$ cat src/rtl/universal_shift_register_if.sv
// Bundles the control, data and status signals of the universal shift register.
// The master side drives the controls and data; the slave side is the register.
interface universal_shift_register_if #(
  parameter int WIDTH = 8,
  parameter int CNT_W = 4
);
  logic             en;
  logic [2:0]       mode;
  logic [WIDTH-1:0] par_in;
  logic             shift_in_lsb;
  logic             shift_in_msb;
  logic [WIDTH-1:0] out;
  logic             serial_out_msb;
  logic             serial_out_lsb;
  logic [CNT_W-1:0] shift_cnt;
  logic             done;

  modport master (
    output en, mode, par_in, shift_in_lsb, shift_in_msb,
    input  out, serial_out_msb, serial_out_lsb, shift_cnt, done
  );

  modport slave (
    input  en, mode, par_in, shift_in_lsb, shift_in_msb,
    output out, serial_out_msb, serial_out_lsb, shift_cnt, done
  );
endinterface

$ cat src/rtl/universal_shift_register.sv
// Universal shift register: load, shift, rotate, arithmetic shift and clear,
// with a saturating shift counter and a one-cycle done pulse on reaching WIDTH shifts.
module universal_shift_register #(
  parameter int WIDTH = 8,
  parameter int CNT_W = 4
) (
  input logic                       clk,
  input logic                       rst,
  universal_shift_register_if.slave bus
);

  localparam logic [2:0] MODE_HOLD = 3'b000;
  localparam logic [2:0] MODE_LOAD = 3'b001;
  localparam logic [2:0] MODE_SHL  = 3'b010;
  localparam logic [2:0] MODE_SHR  = 3'b011;
  localparam logic [2:0] MODE_ROL  = 3'b100;
  localparam logic [2:0] MODE_ROR  = 3'b101;
  localparam logic [2:0] MODE_ASR  = 3'b110;
  localparam logic [2:0] MODE_CLR  = 3'b111;

  localparam logic [CNT_W-1:0] CNT_MAX = CNT_W'(WIDTH);

  logic [WIDTH-1:0] data_q;
  logic [WIDTH-1:0] data_next;
  logic [CNT_W-1:0] cnt_q;
  logic [CNT_W-1:0] cnt_next;
  logic             done_q;
  logic             done_next;
  logic             is_shift;

  always_comb begin
    data_next = data_q;
    is_shift  = 1'b0;
    case (bus.mode)
      MODE_HOLD: ;
      MODE_LOAD: data_next = bus.par_in;
      MODE_SHL: begin
        data_next = {data_q[WIDTH-2:0], bus.shift_in_lsb};
        is_shift  = 1'b1;
      end
      MODE_SHR: begin
        data_next = {bus.shift_in_msb, data_q[WIDTH-1:1]};
        is_shift  = 1'b1;
      end
      MODE_ROL: begin
        data_next = {data_q[WIDTH-2:0], data_q[WIDTH-1]};
        is_shift  = 1'b1;
      end
      MODE_ROR: begin
        data_next = {data_q[0], data_q[WIDTH-1:1]};
        is_shift  = 1'b1;
      end
      MODE_ASR: begin
        data_next = {data_q[WIDTH-1], data_q[WIDTH-1:1]};
        is_shift  = 1'b1;
      end
      MODE_CLR: data_next = '0;
      default: ;
    endcase
  end

  // done only fires on the step into saturation, so a saturated counter never re-triggers it
  always_comb begin
    cnt_next  = cnt_q;
    done_next = 1'b0;
    if (bus.mode == MODE_LOAD || bus.mode == MODE_CLR) begin
      cnt_next = '0;
    end else if (is_shift && cnt_q != CNT_MAX) begin
      cnt_next  = cnt_q + CNT_W'(1);
      done_next = (cnt_q == CNT_MAX - CNT_W'(1));
    end
  end

  always_ff @(posedge clk) begin
    if (!rst) begin
      data_q <= '0;
      cnt_q  <= '0;
      done_q <= 1'b0;
    end else if (bus.en) begin
      data_q <= data_next;
      cnt_q  <= cnt_next;
      done_q <= done_next;
    end else begin
      done_q <= 1'b0;
    end
  end

  assign bus.out            = data_q;
  assign bus.serial_out_msb = data_q[WIDTH-1];
  assign bus.serial_out_lsb = data_q[0];
  assign bus.shift_cnt      = cnt_q;
  assign bus.done           = done_q;

endmodule

$ cat src/flat_wrapper.sv
// flat-port wrapper written by rule: the top's interface ports become plain ports
module universal_shift_register_flat 
#(
  parameter int WIDTH = 8,
  parameter int CNT_W = 4
)
  (clk, rst, bus_en, bus_mode, bus_par_in, bus_shift_in_lsb, bus_shift_in_msb, bus_out, bus_serial_out_msb, bus_serial_out_lsb, bus_shift_cnt, bus_done);
  universal_shift_register_if #(.WIDTH(WIDTH), .CNT_W(CNT_W)) bus_i ();
  input logic clk;
  input logic rst;
  input wire logic [$bits(bus_i.en)-1:0] bus_en;
  input wire logic [$bits(bus_i.mode)-1:0] bus_mode;
  input wire logic [$bits(bus_i.par_in)-1:0] bus_par_in;
  input wire logic [$bits(bus_i.shift_in_lsb)-1:0] bus_shift_in_lsb;
  input wire logic [$bits(bus_i.shift_in_msb)-1:0] bus_shift_in_msb;
  output wire logic [$bits(bus_i.out)-1:0] bus_out;
  output wire logic [$bits(bus_i.serial_out_msb)-1:0] bus_serial_out_msb;
  output wire logic [$bits(bus_i.serial_out_lsb)-1:0] bus_serial_out_lsb;
  output wire logic [$bits(bus_i.shift_cnt)-1:0] bus_shift_cnt;
  output wire logic [$bits(bus_i.done)-1:0] bus_done;
  assign bus_i.en = bus_en;
  assign bus_i.mode = bus_mode;
  assign bus_i.par_in = bus_par_in;
  assign bus_i.shift_in_lsb = bus_shift_in_lsb;
  assign bus_i.shift_in_msb = bus_shift_in_msb;
  assign bus_out = bus_i.out;
  assign bus_serial_out_msb = bus_i.serial_out_msb;
  assign bus_serial_out_lsb = bus_i.serial_out_lsb;
  assign bus_shift_cnt = bus_i.shift_cnt;
  assign bus_done = bus_i.done;
  universal_shift_register #(.WIDTH(WIDTH), .CNT_W(CNT_W)) u_core (.clk(clk), .rst(rst), .bus(bus_i));
endmodule
$ cat config.mk
export PLATFORM = ihp-sg13g2
export DESIGN_NAME = universal_shift_register_flat
export DESIGN_NICKNAME = d
export VERILOG_FILES = /design/src/rtl/universal_shift_register_if.sv /design/src/rtl/universal_shift_register.sv /design/src/flat_wrapper.sv
export SDC_FILE = /design/constraint.sdc
export NUM_CORES = 1
export LEC_CHECK = 0
export BUFFER_PORTS_ARGS = -buffer_cell sg13g2_buf_2
export CAP_MARGIN = 20
export CORE_AREA = 35 35 98 101
export DETAILED_ROUTE_END_ITERATION = 6
export DIE_AREA = 0 0 133 136
export GPL_TIMING_DRIVEN = 1
export PLACE_DENSITY = 0.7
export REMOVE_ABC_BUFFERS = 1
export SYNTH_ARGS = -nofsm -noshare
export SYNTH_HDL_FRONTEND = slang
export SYNTH_SLANG_ARGS = --single-unit
$ cat constraint.sdc
create_clock -name clk -period 1.17 [get_ports clk]
set_clock_uncertainty 0.15 [all_clocks]
set_input_delay 0.0585 -clock clk [delete_from_list [all_inputs] [get_ports clk]]
set_output_delay 0.0585 -clock clk [all_outputs]
set_load 0.01 [all_outputs]
# After elaboration in Yosys (flattened, before gate mapping)
# Cells that the tools add are included.
classes:
  shifts: 0
  multipliers: 0
  n_eq_ne: 9
  div: 0
  bitwise: 4
  mux: 4
  n_addsub: 1
  order_cmp: 0
  reduce_logical: 10
ops:
  columns: ["operator", "count"]
  rows:
  - ["8-bit case mux with 7 select lines", 1]
  - ["3-bit == test (second input constant)", 4]
  - ["4-bit 2-to-1 mux", 2]
  - ["7-bit nonzero test", 1]
  - ["3-bit by 2-bit == test with 1-bit output (second input constant)", 2]
  - ["6-bit nonzero test", 1]
  - ["5-bit OR reduction", 1]
  - ["4-bit by 1-bit adder with 4-bit output (second input constant)", 1]
  - ["4-bit by 3-bit == test with 1-bit output (second input constant)", 1]
  - ["4-bit inequality test (second input constant)", 1]
  - ["1-bit inverter", 4]
  - ["2-bit AND reduction", 2]
  - ["4-bit OR reduction", 1]
  - ["3-bit by 1-bit == test with 1-bit output (second input constant)", 1]
  - ["3-bit AND reduction", 1]
  - ["2-bit nonzero test", 1]
  - ["1-bit logical AND", 1]
  - ["1-bit logical OR", 1]
  - ["1-bit 2-to-1 mux", 1]
totals:
  output_inout_bits: 15
  latchBits: 0
  word_cells: 32
  rom_bits: 0
  regBits: 13
  ramBits: 0
  n_memories: 0

# Depth between registers and ports, before layout
logic_depth:
  depth_word: 6
  mapped_depth: 5
  ltp_nobuf: 4

# Least setup slack after synthesis
# No wires, ideal clock.
synth_path:
  path_type: "flip-flop to flip-flop"
  start: "reg u_core.cnt_q[0] (netlist: u_core.bus.shift_cnt[0])"
  end: "reg u_core.cnt_q[1] (netlist: u_core.bus.shift_cnt[1])"
  slack_ns: 0.198
  required_ns: 0.898
  arrival_time_ns: 0.700
  period_less_slack_ns: 0.972
  path_buffers: 0
  stages_incl_launch_ff: 5
  setup_ns: 0.122
  path_cell_list: "dfrbpq_1 nand2b_1 o21ai_1 nand4_1 nand3_1"
synth_between:
  elab_chain_len: 4
  elab_cells_between_ends: 7
synth_rtl:
  columns: ["element", "line_no", "source"]
  rows:
  - ["from (decl)", "universal_shift_register.sv:25", "logic [CNT_W-1:0] cnt_q;"]
  - ["from (signal assigned)", "universal_shift_register.sv:81", "cnt_q <= cnt_next;"]
  - ["branches (longest 4 deep; another with 4-bit by 1-bit adder with 4-bit output)", null, null]
# Parallel ways; which one is timed is not known. The select of a mux whose other input is x is not followed.
# A chain may end at the register's enable or synchronous reset.

==> results.sh <==
export IMPL_grt_max_degree=9
export IMPL_yosysWarningCount=1
export IMPL_firstDrtPassIters=4
export IMPL_drive_gt1_share_pct=20.57
export IMPL_clkPwrFrac_pct=15.3
export IMPL_critPathRequiredTime_ns=1.09
export IMPL_cts_made_buffers=3
export IMPL_setup_ws_ns=0.07329
export IMPL_layout_cells_non_filler=175
export IMPL_drv_fanout=0
export IMPL_syn_inst=118
export IMPL_clk_latency_ns=0.18
export IMPL_cp_max_fo=6
export IMPL_rsz0062_at_grt="no"
export IMPL_tap_cells=0
export IMPL_cts_htree_levels=1
export IMPL_cts_buffer_depth=2
export IMPL_place_inst=163
export IMPL_period_minus_slack_ns=1.097
export IMPL_dp_hpwl_um=3462
export IMPL_fin_crit_sh_pct=93.74
export IMPL_leakage_nw=115.9
export IMPL_fillCellCount=213
export IMPL_setup_viol=0
export IMPL_worst_ir_drop_vdd_v=0.002552
export IMPL_clock_sinks=13
export IMPL_synth_cell_area_um2=1677
export IMPL_io_pins=31
export IMPL_slew_viol_final=0
export IMPL_port_buffers=30
export IMPL_final_cell_area_um2=2170
export IMPL_worstPathArrival_ns=1.01
export IMPL_avgRoutedWirePerCell_um=24.42
export IMPL_pre_cts_slack_ns=0.1028
export IMPL_holdPathStages=5
export IMPL_diodes=0
export IMPL_track_usage_pct=3.205
export IMPL_via_per_inst=5.903
export IMPL_root_buffer="buf_2"
export IMPL_cts_setup_buffers=0
export IMPL_place_gp_congestion=0.5404
export IMPL_synth_seq_cells=13
export IMPL_grt_pass1_vias=986
export IMPL_drt_wl_total_um=4273
export IMPL_layout_nets=192
export IMPL_synth_avg_cell_area_um2=14.21
export IMPL_pwr_share_seq_pct=65.8
export IMPL_clkTransAtPathRegs_ns=0.08
export IMPL_drt_initial_drc_count=63
export IMPL_coreArea_um2=3803
export IMPL_cts_tree="done"
export IMPL_die_area_um2=18090
export IMPL_tightestPinTransition_ns=0.3308
export IMPL_relSlewSlack_pct=86.81
export IMPL_drc=0
export IMPL_tns_ns=0
export IMPL_powerDensity_nw_per_um2=449.9
export IMPL_cp_start_kind="input port"
export IMPL_synth_distinct_cells=25
export IMPL_cap_violations=0
export IMPL_status="finished clean"
export IMPL_antenna_left=0
export IMPL_crit_type="in2reg"
export IMPL_die_y_um=136
export IMPL_areaGrowthSynthToFinish_pct=29.44
export IMPL_final_util_pct=57.06
export IMPL_internal_power_uw=764.8
export IMPL_netSwitchingFraction_pct=21.64
export IMPL_finalHoldViolCount=0
export IMPL_overflow=0
export IMPL_hp_class="in2reg"
export IMPL_cp_end_kind="register"
export IMPL_holdWs_ns=0.01786
export IMPL_reg2regPathDepth=4
export IMPL_place_area_um2=2005
export IMPL_ys_seq_area_share_pct=37.99
export IMPL_combPwrFrac_pct=18.9
export IMPL_power_total_uw=976.3
export IMPL_p_switching_uw=211.3
export IMPL_placement_rows=16
export IMPL_vias=1033
export IMPL_max_clock_freq_mhz=911.8
export IMPL_grt_pass1_wl_um=6544
export IMPL_start_util_pct=44.08
export IMPL_antenna_found_initial=0
export IMPL_die_width_um=133
state kept, by name, indices dropped and copies added, names as in the netlist:
name                  count
u_core.bus.done           1
u_core.bus.out            8
u_core.bus.shift_cnt      4
per-layer routing:
layer	share of wire [%]	wire length, um	global-route usage [%]	up-vias
Metal1	-	-	-	540
Metal2	53	2276	8.190	459
Metal3	44	1879	5.003	32
Metal4	2.6	113	0	2
Metal5	0.070	3	0	-
synth_stat cells (all sizes together):
master,instances,area share (%)
nand4,9,5.8
xor2,1,0.87
inv,8,2.7
nor2b,2,1.1
xnor2,1,0.87
or2,1,0.54
mux2,1,1.1
nand2b,5,2.7
a221oi,3,2.6
buf,7,6.2
tiehi,1,0.43
nor2,5,2.4
nand3,6,3.2
dfrbpq,13,38
nand3b,1,0.76
a21o,6,4.5
o21ai,15,8.1
a22oi,6,3.9
a21oi,17,9.2
nand2,4,1.7
and2,6,3.2
kinds of logic after synthesis:
kind of cell    synth area share [%]
compound gates                 28.35
xor+xnor                       1.732
buf+inv                        8.876
flops                          37.99
mux                            1.082
other cells                   0.4330
simple gates                   21.54
critical path: stages:
cell           delay (ns)
dlygate4sd3_1        0.35
buf_2                0.10
o21ai_1              0.05
a21oi_1              0.22
nand4_1              0.16
nand3_1              0.07
placed cells by master (no fill, tap or decap), types with 8 or more instances in the layout:
master,instances
buf_1,10
a21oi_1,17
o21ai_1,15
tiehi,13
nand4_1,9
dlygate4sd3_1,8
buf_2,33
dfrbpq_1,12
inv_1,8
worst paths after layout:
check | slack, ns | endpoint | from
setup / recovery | 0.07 | u_core.bus.shift_cnt[3]$_SDFFE_PN0P_ | rst
hold / removal | 0.02 | u_core.bus.out[0]$_SDFFE_PN0P_ | bus_shift_in_lsb
setup reg to reg | 0.10 | u_core.bus.shift_cnt[3]$_SDFFE_PN0P_ | u_core.bus.shift_cnt[2]$_SDFFE_PN0P_
hold reg to reg | 0.23 | u_core.bus.shift_cnt[1]$_SDFFE_PN0P_ | u_core.bus.shift_cnt[1]$_SDFFE_PN0P_
what timing repair did:
action / 4_1_cts / 5_1_grt
endpoints found under the hold margin: 8 / 0
setup endpoints to repair: 0 / 1
hold buffers: 8 / 0
resized for setup: 0 / 1
power groups by stage:
stage / combinational (mW) / sequential [mW] / clock, mW
final: 0.184 / 0.643 / 0.150
after CTS: 0.183 / 0.641 / 0.158
after global routing: 0.203 / 0.643 / 0.174
after global placement: 0.163 / 0.655 / 0
after detailed placement: 0.165 / 0.655 / 0
after floorplan: 0.0796 / 0.658 / 0
cell type report:
class,count,area (um^2),share of cell area (%)
Multi-Input combinational cell,89,883.6,40.72
Timing Repair Buffer,48,475.4,21.91
Clock buffer,3,27.22,1.254
Clock inverter,1,5.443,0.2508
Tie cell,13,94.35,4.348
Sequential cell,13,638.7,29.43
Inverter,8,45.36,2.090
(Power assumes the default switching activity.)
